## src/rtl/dmem_pkg.sv

```systemverilog
// Shared definitions for the data-memory arbiter: FSM encoding, default widths,
// and the round-robin pointer advance.
package dmem_pkg;

  localparam int DMEM_AW = 8;
  localparam int DMEM_DW = 8;

  typedef enum logic [1:0] {
    IDLE   = 2'd0,
    ACCESS = 2'd1,
    RESP   = 2'd2
  } dmem_state_t;

  function automatic int rr_next(input int idx, input int n);
    return (idx + 1) % n;
  endfunction

endpackage

```

## src/rtl/dmem_arbiter_if.sv

```systemverilog
// Core-side request/response bundle plus the shared memory port of the arbiter.
// The slave modport is the arbiter's view; master is the cores-plus-memory side.
interface dmem_arbiter_if
  import dmem_pkg::*;
#(
  parameter int NCORES = 4,
  parameter int AW     = DMEM_AW,
  parameter int DW     = DMEM_DW
);
  logic [NCORES-1:0]    req;
  logic [NCORES-1:0]    we;
  logic [NCORES*AW-1:0] addr;
  logic [NCORES*DW-1:0] wdata;
  logic [NCORES-1:0]    gnt;
  logic [NCORES-1:0]    done;
  logic [DW-1:0]        rdata;

  logic                 mem_en;
  logic                 mem_we;
  logic [AW-1:0]        mem_addr;
  logic [DW-1:0]        mem_wdata;
  logic [DW-1:0]        mem_rdata;

  modport slave (
    input  req, we, addr, wdata, mem_rdata,
    output gnt, done, rdata, mem_en, mem_we, mem_addr, mem_wdata
  );

  modport master (
    output req, we, addr, wdata, mem_rdata,
    input  gnt, done, rdata, mem_en, mem_we, mem_addr, mem_wdata
  );

endinterface

```

## src/rtl/rr_pick.sv

```systemverilog
// Combinational round-robin selector: first set request at index >= ptr,
// wrapping modulo NCORES. Returns one-hot grant, binary index and valid.
module rr_pick #(
  parameter int NCORES = 4,
  parameter int PW     = $clog2(NCORES)
) (
  input  logic [NCORES-1:0] req,
  input  logic [PW-1:0]     ptr,
  output logic [NCORES-1:0] gnt,
  output logic [PW-1:0]     idx,
  output logic              valid
);
  logic [2*NCORES-1:0] req2;
  logic [NCORES-1:0]   rot;
  logic [PW-1:0]       off;
  logic [PW:0]         sum;

  // Doubling the vector turns the wrap-around scan into a plain lowest-bit search.
  assign req2 = {req, req};
  assign rot  = req2[ptr +: NCORES];

  always_comb begin
    off   = '0;
    valid = 1'b0;
    for (int k = NCORES - 1; k >= 0; k--) begin
      if (rot[k]) begin
        off   = PW'(k);
        valid = 1'b1;
      end
    end
  end

  assign sum = {1'b0, ptr} + {1'b0, off};
  assign idx = (sum >= (PW+1)'(NCORES)) ? PW'(sum - (PW+1)'(NCORES)) : PW'(sum);

  genvar gi;
  generate
    for (gi = 0; gi < NCORES; gi++) begin : g_onehot
      assign gnt[gi] = valid && (idx == PW'(gi));
    end
  endgenerate

endmodule

```

## src/rtl/dmem_arbiter.sv

```systemverilog
// Round-robin arbiter sharing one fixed-latency data-memory port among NCORES cores.
// One transaction at a time: IDLE (pick) -> ACCESS (MEM_LAT cycles) -> RESP (done pulse).
module dmem_arbiter
  import dmem_pkg::*;
#(
  parameter int NCORES  = 4,
  parameter int AW      = DMEM_AW,
  parameter int DW      = DMEM_DW,
  parameter int MEM_LAT = 2
) (
  input  logic          clk,
  input  logic          rst,
  dmem_arbiter_if.slave bus
);
  localparam int PW = $clog2(NCORES);
  localparam int CW = (MEM_LAT > 1) ? $clog2(MEM_LAT) : 1;

  logic [AW-1:0] core_addr  [NCORES];
  logic [DW-1:0] core_wdata [NCORES];

  genvar gi;
  generate
    for (gi = 0; gi < NCORES; gi++) begin : g_unpack
      assign core_addr[gi]  = bus.addr[gi*AW +: AW];
      assign core_wdata[gi] = bus.wdata[gi*DW +: DW];
    end
  endgenerate

  dmem_state_t       state_reg;
  logic [PW-1:0]     ptr_reg;
  logic [PW-1:0]     sel_reg;
  logic [CW-1:0]     cnt_reg;
  logic              we_reg;
  logic [NCORES-1:0] gnt_reg;
  logic [NCORES-1:0] done_reg;
  logic [DW-1:0]     rdata_reg;
  logic              mem_en_reg;
  logic              mem_we_reg;
  logic [AW-1:0]     mem_addr_reg;
  logic [DW-1:0]     mem_wdata_reg;

  logic [NCORES-1:0] pick_gnt;
  logic [PW-1:0]     pick_idx;
  logic              pick_valid;

  rr_pick #(
    .NCORES(NCORES),
    .PW    (PW)
  ) u_pick (
    .req  (bus.req),
    .ptr  (ptr_reg),
    .gnt  (pick_gnt),
    .idx  (pick_idx),
    .valid(pick_valid)
  );

  always_ff @(posedge clk) begin
    if (rst) begin
      state_reg     <= IDLE;
      ptr_reg       <= '0;
      sel_reg       <= '0;
      cnt_reg       <= '0;
      we_reg        <= 1'b0;
      gnt_reg       <= '0;
      done_reg      <= '0;
      rdata_reg     <= '0;
      mem_en_reg    <= 1'b0;
      mem_we_reg    <= 1'b0;
      mem_addr_reg  <= '0;
      mem_wdata_reg <= '0;
    end else begin
      case (state_reg)
        IDLE: begin
          // The memory-port registers double as the request latch for the whole access.
          if (pick_valid) begin
            sel_reg       <= pick_idx;
            we_reg        <= bus.we[pick_idx];
            gnt_reg       <= pick_gnt;
            mem_en_reg    <= 1'b1;
            mem_we_reg    <= bus.we[pick_idx];
            mem_addr_reg  <= core_addr[pick_idx];
            mem_wdata_reg <= core_wdata[pick_idx];
            cnt_reg       <= CW'(MEM_LAT - 1);
            state_reg     <= ACCESS;
          end
        end
        ACCESS: begin
          mem_we_reg <= 1'b0;
          if (cnt_reg == '0) begin
            mem_en_reg    <= 1'b0;
            mem_addr_reg  <= '0;
            mem_wdata_reg <= '0;
            if (!we_reg) begin
              rdata_reg <= bus.mem_rdata;
            end
            done_reg  <= gnt_reg;
            state_reg <= RESP;
          end else begin
            cnt_reg <= cnt_reg - CW'(1);
          end
        end
        RESP: begin
          done_reg  <= '0;
          gnt_reg   <= '0;
          rdata_reg <= '0;
          ptr_reg   <= PW'(rr_next(int'(sel_reg), NCORES));
          state_reg <= IDLE;
        end
        default: state_reg <= IDLE;
      endcase
    end
  end

  assign bus.gnt       = gnt_reg;
  assign bus.done      = done_reg;
  assign bus.rdata     = rdata_reg;
  assign bus.mem_en    = mem_en_reg;
  assign bus.mem_we    = mem_we_reg;
  assign bus.mem_addr  = mem_addr_reg;
  assign bus.mem_wdata = mem_wdata_reg;

endmodule

```

## src/flat_wrapper.sv

```systemverilog
// flat-port wrapper written by rule: the top's interface ports become plain ports
module dmem_arbiter_flat import dmem_pkg::*;
#(
  parameter int NCORES  = 4,
  parameter int AW      = DMEM_AW,
  parameter int DW      = DMEM_DW,
  parameter int MEM_LAT = 2
)
  (clk, rst, bus_req, bus_we, bus_addr, bus_wdata, bus_mem_rdata, bus_gnt, bus_done, bus_rdata, bus_mem_en, bus_mem_we, bus_mem_addr, bus_mem_wdata);
  dmem_arbiter_if #(.NCORES(NCORES), .AW(AW), .DW(DW)) bus_i ();
  input  logic clk;
  input  logic rst;
  input wire logic [$bits(bus_i.req)-1:0] bus_req;
  input wire logic [$bits(bus_i.we)-1:0] bus_we;
  input wire logic [$bits(bus_i.addr)-1:0] bus_addr;
  input wire logic [$bits(bus_i.wdata)-1:0] bus_wdata;
  input wire logic [$bits(bus_i.mem_rdata)-1:0] bus_mem_rdata;
  output wire logic [$bits(bus_i.gnt)-1:0] bus_gnt;
  output wire logic [$bits(bus_i.done)-1:0] bus_done;
  output wire logic [$bits(bus_i.rdata)-1:0] bus_rdata;
  output wire logic [$bits(bus_i.mem_en)-1:0] bus_mem_en;
  output wire logic [$bits(bus_i.mem_we)-1:0] bus_mem_we;
  output wire logic [$bits(bus_i.mem_addr)-1:0] bus_mem_addr;
  output wire logic [$bits(bus_i.mem_wdata)-1:0] bus_mem_wdata;
  assign bus_i.req = bus_req;
  assign bus_i.we = bus_we;
  assign bus_i.addr = bus_addr;
  assign bus_i.wdata = bus_wdata;
  assign bus_i.mem_rdata = bus_mem_rdata;
  assign bus_gnt = bus_i.gnt;
  assign bus_done = bus_i.done;
  assign bus_rdata = bus_i.rdata;
  assign bus_mem_en = bus_i.mem_en;
  assign bus_mem_we = bus_i.mem_we;
  assign bus_mem_addr = bus_i.mem_addr;
  assign bus_mem_wdata = bus_i.mem_wdata;
  dmem_arbiter #(.NCORES(NCORES), .AW(AW), .DW(DW), .MEM_LAT(MEM_LAT)) u_core (.clk(clk), .rst(rst), .bus(bus_i));
endmodule
```

## config.mk

```make
export PLATFORM = asap7
export DESIGN_NAME = dmem_arbiter_flat
export DESIGN_NICKNAME = d
export VERILOG_FILES = /design/src/rtl/dmem_pkg.sv /design/src/rtl/dmem_arbiter_if.sv /design/src/rtl/rr_pick.sv /design/src/rtl/dmem_arbiter.sv /design/src/flat_wrapper.sv
export SDC_FILE = /design/constraint.sdc
export NUM_CORES = 1
export LEC_CHECK = 0
export BUFFER_PORTS_ARGS = -buffer_cell BUFx4_ASAP7_75t_R
export CAP_MARGIN = 20
export CORE_MARGIN = 1.5
export CORE_UTILIZATION = 40
export CORNER = WC
export CTS_CLUSTER_SIZE = 10
export DETAILED_ROUTE_END_ITERATION = 8
export PLACE_DENSITY = 0.64
export SYNTH_ARGS = -nofsm -noshare
export SYNTH_HDL_FRONTEND = slang
export SYNTH_HIERARCHICAL = 1
export SYNTH_MINIMUM_KEEP_SIZE = 0
export SYNTH_SLANG_ARGS = --single-unit
export TNS_END_PERCENT = 5
```

## constraint.sdc

```tcl
# times in ps, capacitances in fF
create_clock -name clk -period 530 [get_ports clk]
set_input_delay 79.5 -clock clk [delete_from_list [all_inputs] [get_ports clk]]
set_output_delay 79.5 -clock clk [all_outputs]
set_load 1 [all_outputs]
```

==> results of run 1 <==
-- critical path: stages, from the launching register on --
cell      delay [ps]
DFFHQNx1          86
INVx1             46
OR2x2             49
OA21x2            32
OA222x2           55
INVx1             53
OA211x2           87
OA211x2           51
AOI211x1          22
-- where the power goes --
part / internal, mW / leakage [nW] / switching, mW
Combinational: 0.0506 / 549 / 0.0360
Clock: 0.0245 / 16.6 / 0.0251
Sequential: 0.0881 / 115 / 0.00654
-- per-layer routing --
layer | global-route usage, % | vias to the layer above | share of wire [%]
M7 | 0 | - | 0
M6 | 0 | 0 | 0
M5 | 3.65 | 2 | 9.1
M4 | 4.46 | 67 | 13
M3 | 10.8 | 190 | 38
M2 | 14.3 | 1565 | 39
M1 | - | 1338 | -
-- cell families (layout without fill, tap and decap cells) --
family,after synthesis,count (layout),share of synthesized area (%)
AOI/OAI and AO/OA,99,99,28.0
buffers and inverters,123,216,19.4
DFF,42,42,30.4
xor gates and xnor gates,1,1,0.398
and+or+nand+nor,98,98,21.8
-- area by class of cell --
type	instances	share of cell area [%]
Multi-Input combinational cell	198	39.0
Timing Repair Buffer	123	24.3
Sequential cell	42	23.6
Inverter	85	7.30
Tap cell	72	4.04
Clock buffer	7	1.68
Clock inverter	1	0.140
-- path summary, 6_finish.rpt --
| kind | slack (ps) | endpoint | startpoint |
|---|---|---|---|
| hold / removal | 25 | u_core/bus.mem_wdata[1] | rst |
| setup / recovery | 22 | u_core/bus.mem_we | u_core/ptr_reg[1] |
| hold reg to reg | 75 | u_core/bus.mem_wdata[4] | u_core/bus.mem_wdata[4] |
| setup reg to reg | 22 | u_core/bus.mem_we | u_core/ptr_reg[1] |
-- cell usage in the layout, fill, tap and decap left out, drive strengths merged --
cell type,count
NAND2,59
AND3,5
AND2,6
OAI21,14
OR3,19
DFFHQN,42
AOI21,6
AOI22,1
AOI211,1
AO21,13
AO221,2
OA21,8
AO22,2
OR4,2
XOR2,1
INV,86
OA211,51
BUF,130
NOR2,5
OR2,2
OA222,1
-- stage by stage --
step,power [mW],area [um^2],utilization [%]
6_report,0.232,52.0,53.5
5_1_grt,0.240,52.0,53.5
4_1_cts,0.233,52.0,53.5
3_5_place_dp,0.186,51.0,52.5
3_3_place_gp,0.185,51.0,52.5
2_1_floorplan,0.163,40.3,-
==> results.ini, run 1 <==
[yosys]
yosysMostFrequentCell = INVx1
yosysTopAreaCellShare_pct = 30.4
yosysTopAreaCell = DFFHQNx1
netlist_instances = 363
syn_area_per_cell_um2 = 0.111
netlist_top_cells_count = INVx1, NAND2x1, OA211x2, DFFHQNx1, OR3x1
syn-num-nets = 445
syn-cell-area_um2 = 40.3
ys.warnings.count = 34
synthTopCellsByArea = DFFHQNx1, OA211x2, NAND2x1, INVx1, BUFx6f
ys_seq_area_share_pct = 30.4
synth-main-ff-cell = DFFHQNx1
synth_seq_cells = 42
synthArstFlopShare_pct = 0
ys_types = 31

[placement]
dp_cells = 520
place.detailed.hpwl_um = 764
pre_cts_ws_ps = 35.0
routabilityCongestion = 0.528
port_buffers = 115

[sta]
skew_ps = 7.95
setup_viol = 0
hold_ws_ps = 25.0
max_slew_margin_pct = 36.9
setup_tns_ps = 0
worst_slew_pin_slew_ps = 202
timing.final.crit_share_pct = 95.8
rsz0062_at_grt = no
slew_viol_final = 0
fmaxAchievable_ghz = 1.97
min_period_ps = 508
worst_slack_ps = 22.2
hold_viol = 0

[detailed_routing]
detail_route.vias_per_cell = 5.99
wl_per_cell_um = 1.76
m4_length_um = 125
wl_um = 927
wl_m2_um = 361
route.detailed.drc = 0
via_count = 3162
wl_m3_um = 355
antenna_left = 0
dr.pass1.iters = 4
drt_iter0_markers = 82

[setup_path]
path_max_fanout = 15
start_kind = flip-flop
critical_path_arrival_ps = 568
crit_required_ps = 590
critPathKind = flip-flop to flip-flop
worst_r2r_path_depth = 8
end_kind = flip-flop

[clock_network]
path_clk_slew_ps = 63
cts_resized = 0
insertion_delay_ps = 83
clock-root-buffer = BUFx2
cts_buffer_depth = 2
cts_buffers = 5
cts_tree = built
cts_hold_buf = 0
cts_max_level = 2
cts_setup_buffers = 0
clock_sink_count = 42

[floorplanning]
io_pins = 116
row_count = 36
dieArea_um2 = 170
die_w_um = 13.0
initial_core_util_pct = 41.5
die_y_um = 13.0
coreArea_um2 = 97.1

[layout]
nNetsFinal = 537
final_cells = 528
drive_gt1_share_pct = 45.2
diodes = 0
fillers = 560
ff_latch_area_um2 = 12.2
syn_to_final_growth_pct = 28.9
multi_input_area_um2 = 20.3

[global_route]
grt_pass1_wl_um = 1450
track_usage_pct = 6.66
grt_start_max_net_pins = 23
grt_pass1_vias = 3069
grt_overflow = 0

[pwr]
irDropWorstVdd_mv = 1.52
leakagePower_nw = 680
p_per_area_nw_per_um2 = 4460

[worst_hold_path]
hold_path_class = primary input to flip-flop
hold_path_depth = 2

[run]
drv_cap = 0

[status]
status = finished, final reports clean

Power figures use the tool's default switching activity.
==> run 2: changes to the inputs <==
--- a/config.mk
+++ b/config.mk
@@ -15,7 +15,5 @@
 export PLACE_DENSITY = 0.64
 export SYNTH_ARGS = -nofsm -noshare
 export SYNTH_HDL_FRONTEND = slang
-export SYNTH_HIERARCHICAL = 1
-export SYNTH_MINIMUM_KEEP_SIZE = 0
 export SYNTH_SLANG_ARGS = --single-unit
 export TNS_END_PERCENT = 5
==> constraint.sdc (replaced) <==
# times in ps, capacitances in fF
create_clock -name clk -period 640 [get_ports clk]
set_input_delay 96 -clock clk [delete_from_list [all_inputs] [get_ports clk]]
set_output_delay 96 -clock clk [all_outputs]
set_load 1 [all_outputs]
==> run 2 against run 1 <==
- clock skew down 0.11 ps
- global-route usage up 0.68 points
- area after synthesis up 5.8%
- critical path type unchanged
- critical endpoint is now u_core.bus.mem_wdata[3]
- largest cell class unchanged
==> results.ini, run 2 <==
[status]
status = finished, final reports clean

[sta]
skew_ps = 7.84
rsz0062_at_grt = no
setup_viol = 0
min_period_ps = 495
hold_viol = 0
worst_slack_ps = 145
worst_slew_pin_slew_ps = 193
setup_tns_ps = 0
timing.final.crit_share_pct = 77.3
fmaxAchievable_ghz = 2.02
max_slew_margin_pct = 39.6
slew_viol_final = 0

[detailed_routing]
antenna_left = 0
wl_m3_um = 487
wl_um = 1110
via_count = 3511
drt_iter0_markers = 138
route.detailed.drc = 0
wl_m2_um = 403
m4_length_um = 105
highest_layer = M5
wl_per_cell_um = 2.30
dr.pass1.iters = 4
detail_route.vias_per_cell = 7.28

[yosys]
netlist_instances = 328
ys.warnings.count = 1
ys_seq_area_share_pct = 28.7
ys_types = 32
synth_seq_cells = 42
synth-main-ff-cell = DFFHQNx1
yosysTopAreaCell = DFFHQNx1
synthTopCellsByArea = DFFHQNx1, OA211x2, AO211x2, AO221x1, AO32x1
yosysTopAreaCellShare_pct = 28.7
syn-num-nets = 410
syn-cell-area_um2 = 42.7
synthArstFlopShare_pct = 0
syn_area_per_cell_um2 = 0.130
netlist_top_cells_count = DFFHQNx1, INVx1, OA211x2, BUFx2

[pwr]
irDropWorstVdd_mv = 1.16
intPower_mw = 0.123
p_comb_share_pct = 38.0
switching_share_pct = 30.6
seqPwrFrac_pct = 42.1
power_frac_clock_pct = 19.9
p_per_area_nw_per_um2 = 3350
leakagePower_nw = 693
power.net_switching_mw = 0.0547

[setup_path]
reg2reg_from = u_core.ptr_reg[0]
start_kind = flip-flop
crit_required_ps = 705
crit_start = u_core.ptr_reg[0]
critical_path_arrival_ps = 560
path_max_fanout = 34
critPathKind = flip-flop to flip-flop
end_kind = flip-flop

[global_route]
grt_overflow = 0
grt_pass1_wl_um = 1680
grt_pass1_vias = 3303
track_usage_pct = 7.34
grt_start_max_net_pins = 38

[placement]
routabilityCongestion = 0.516
place.detailed.hpwl_um = 836
port_buffers = 115
pre_cts_ws_ps = 157

[layout]
drive_gt1_share_pct = 55.6
nNetsFinal = 489
final_common_cell = BUFx4
mostFrequentLayoutCells = BUFx4, INVx1, DFFHQNx1
syn_to_final_growth_pct = 25.2
diodes = 0

[clock_network]
cts_buffers = 5
cts_setup_buffers = 0
cts_max_level = 2
clock_sink_count = 42
insertion_delay_ps = 85
clock-root-buffer = BUFx2
cts_buffer_depth = 2
path_clk_slew_ps = 67
cts_hold_buf = 0
cts_resized = 0
cts_tree = built

[floorplanning]
die_y_um = 13.3
dieArea_um2 = 178
initial_core_util_pct = 41.4
coreArea_um2 = 103
die_w_um = 13.3
io_pins = 116
row_count = 37

[worst_hold_path]
min_from = rst
hold_path_class = primary input to flip-flop

[run]
drv_cap = 0

==> run 2: changes by cell type after synthesis, sizes merged, moves of 12 or more <==
cell	delta
AO221	+17
AO32	+17
AO211	+16
INV	-42
BUF	+12
AND2	+15
NAND2	-52
==> run 2: metal layers <==
| layer | up-vias | global-route usage (%) |
|---|---|---|
| M1 | 1354 | - |
| M7 | - | 0 |
| M3 | 264 | 13.3 |
| M5 | 0 | 4.97 |
| M2 | 1813 | 15.8 |
| M4 | 80 | 2.11 |
| M6 | 0 | 0 |
==> run 2: logic make-up after synthesis <==
family | synth area share, %
compound gates | 43.8
xor+xnor | 0.376
buf+inv | 14.8
flops | 28.7
simple gates | 12.3
==> run 2: critical path, cell delays in order (launching register included) <==
cell,delay [ps]
DFFHQNx1,137
AND2x4,57
AOI211x1,32
BUFx2,102
OA211x2,71
AO211x2,33
AO32x1,35
==> run 2: power groups by stage <==
stage / clock network (mW) / logic (mW) / registers, mW
finish: 0.0356 / 0.0679 / 0.0754
detailed placement: 0 / 0.0682 / 0.0780
floorplan: 0 / 0.0530 / 0.0766
CTS: 0.0361 / 0.0684 / 0.0754
global placement: 0 / 0.0680 / 0.0779
global route: 0.0377 / 0.0712 / 0.0758
==> run 2: cell type report <==
type                    instances  area (um^2)
fillers                       588         49.6
well taps                      74         2.16
repair buffers                122         12.3
clock buffers                   6        0.569
inverters                      43         1.90
multi-input cells             193         24.1
clock inverters                 2        0.190
flip-flops and latches         42         12.2
==> run 2: per-stage QoR <==
stage	cell area [um^2]	util (%)	cells	hold WS [ps]	power [mW]
after floorplan	42.7	-	328	94.5	0.130
after global placement	52.7	51.1	474	94.1	0.146
after detailed placement	52.7	51.1	474	94.5	0.146
after CTS	53.4	51.9	482	29.1	0.180
after global routing	53.4	51.9	482	25.1	0.185
final	53.4	51.9	482	31.3	0.179
==> run 2: worst paths after layout <==
check | to | slack [ps] | cells after the start
max reg2reg | u_core.bus.mem_wdata[3] | 145 | 6
max | u_core.bus.mem_wdata[3] | 145 | 6
min reg2reg | u_core.bus.mem_wdata[1] | 93 | 2
min | u_core.bus.gnt[3] | 31 | 2
==> run 3: changes to the inputs <==
--- a/config.mk
+++ b/config.mk
@@ -12,7 +12,7 @@
 export CORNER = WC
 export CTS_CLUSTER_SIZE = 10
 export DETAILED_ROUTE_END_ITERATION = 8
-export PLACE_DENSITY = 0.64
+export PLACE_DENSITY = 0.66
 export SYNTH_ARGS = -nofsm -noshare
 export SYNTH_HDL_FRONTEND = slang
 export SYNTH_SLANG_ARGS = --single-unit
==> constraint.sdc (replaced) <==
# times in ps, capacitances in fF
create_clock -name clk -period 420 [get_ports clk]
set_input_delay 63 -clock clk [delete_from_list [all_inputs] [get_ports clk]]
set_output_delay 63 -clock clk [all_outputs]
set_load 1 [all_outputs]
==> run 3 against run 2 <==
- power up 56%
- core utilization up 3.1 points
- routed wire length up 1.4%
- sequential cell count unchanged
- global-route usage up 0.20 points
- highest routed layer unchanged
==> results.ini, run 3 (synthesis gave the netlist of run 2 again) <==
[status]
status = finished, final reports clean

[detailed_routing]
dr.pass1.iters = 4
wl_per_cell_um = 2.20
wl_m3_um = 530
antenna_left = 0
route.detailed.drc = 0
wl_m2_um = 401
via_count = 3642
drt_iter0_markers = 87
m4_length_um = 108
wl_um = 1120
detail_route.vias_per_cell = 7.11

[setup_path]
critPathBufInv = 2
path_max_fanout = 7
crit_required_ps = 487
cp_num_cells = 7
worst_r2r_path_depth = 7
critPathKind = flip-flop to flip-flop
end_kind = flip-flop
critPathMaxStageDelay_ps = 92
path_common_cell = BUFx3
cpMaxStageDelayCell = DFFHQNx1
cp_cell_sequence = BUFx3 -> NAND2x2 -> OA211x2 -> OAI21x1 -> BUFx3 -> AO211x2 -> AO32x1
path_delay_family = compound AO/OA/AOI/OAI gates
critical_path_arrival_ps = 482
start_kind = flip-flop

[floorplanning]
dieArea_um2 = 178
die_w_um = 13.3
io_pins = 116
initial_core_util_pct = 41.4
row_count = 37
coreArea_um2 = 103
die_y_um = 13.3

[clock_network]
clock-root-buffer = BUFx2
cts_buffers = 5
cts_tree = built
insertion_delay_ps = 84
path_clk_slew_ps = 65
cts_buffer_depth = 2
cts_max_level = 2
clock_sink_count = 42

[global_route]
grt_start_max_net_pins = 19
grt_pass1_wl_um = 1730
use_m3_pct = 15.0
globalRoutem2Util_pct = 15.8
grt_use_m4_pct = 2.17
track_usage_pct = 7.54
busiest_layer = M2
grt_pass1_vias = 3475
grt_overflow = 0

[sta]
worst_slew_pin_slew_ps = 116
setup_tns_ps = 0
worst_slack_ps = 4.54
timing.final.crit_share_pct = 98.9
min_period_ps = 415
slew_viol_final = 0
skew_ps = 10.2
rsz0062_at_grt = yes
setup_viol = 0
hold_ws_ps = 20.4
fmaxAchievable_ghz = 2.41
max_slew_margin_pct = 63.7
hold_viol = 0

[layout]
final_common_cell = BUFx4
nNetsFinal = 519
utilization_pct = 55.0
syn_to_final_growth_pct = 32.8
drive_gt1_share_pct = 58.9
mostFrequentLayoutCells = BUFx4, INVx1, DFFHQNx1
diodes = 0

[placement]
place.detailed.hpwl_um = 886
routabilityCongestion = 0.563
port_buffers = 115
pre_cts_ws_ps = -1.82

[run]
drv_cap = 0

[worst_hold_path]
hold_path_depth = 3
hold_path_class = primary input to flip-flop

[pwr]
leakagePower_nw = 772
p_per_area_nw_per_um2 = 4930
irDropWorstVdd_mv = 1.76

[run 3: final timing paths]
kind	from	endpoint	slack (ps)
hold / removal	rst	u_core.bus.gnt[1]	20
hold reg to reg	u_core.bus.mem_addr[7]	u_core.bus.mem_addr[7]	93
setup / recovery	u_core.ptr_reg[0]	u_core.bus.mem_addr[0]	5
setup reg to reg	u_core.ptr_reg[0]	u_core.bus.mem_addr[0]	5
[run 3: timing repair]
item                                    4_1_cts  5_1_grt
hold buffers                                  1        0
hold endpoints to repair                      3        0
setup buffers                                 3        2
resized for setup                             6        3
pin swaps                                     2        4
endpoints found under the setup margin       12       20
cloned                                        2        0
[run 3: area by class of cell]
type | count | area [um^2]
clock buffer | 7 | 0.642
fill | 588 | 46.4
multi-input combinational | 193 | 24.2
clock inverter | 1 | 0.102
inverter | 43 | 1.90
timing repair buffer | 152 | 15.5
sequential | 42 | 12.2
tap | 74 | 2.16
[run 3: metrics by stage]
step           instance area, um^2  instances  power [mW]
6_report                      56.7        512       0.280
5_1_grt                       56.7        512       0.290
4_1_cts                       56.4        510       0.281
3_5_place_dp                  55.1        496       0.229
3_3_place_gp                  55.1        496       0.229
2_1_floorplan                 42.7        328       0.197
[run 3: worst min-delay path, cell delays in order]
cell	delay (ps)
BUFx2	19
BUFx4	39
AOI21x1	15
[run 3: report_power, final]
part	total (mW)	switching, mW	leakage (nW)	internal, mW
registers	0.113	0.00447	113	0.109
logic	0.114	0.0467	646	0.0668
clock network	0.0521	0.0315	11.7	0.0205
total	0.280	0.0827	772	0.196
[run 3: routing by layer]
layer	up-vias	share of wire, %
M3	257	47
M1	1414	-
M7	-	0
M5	0	7.5
M2	1891	36
M4	80	9.6
M6	0	0
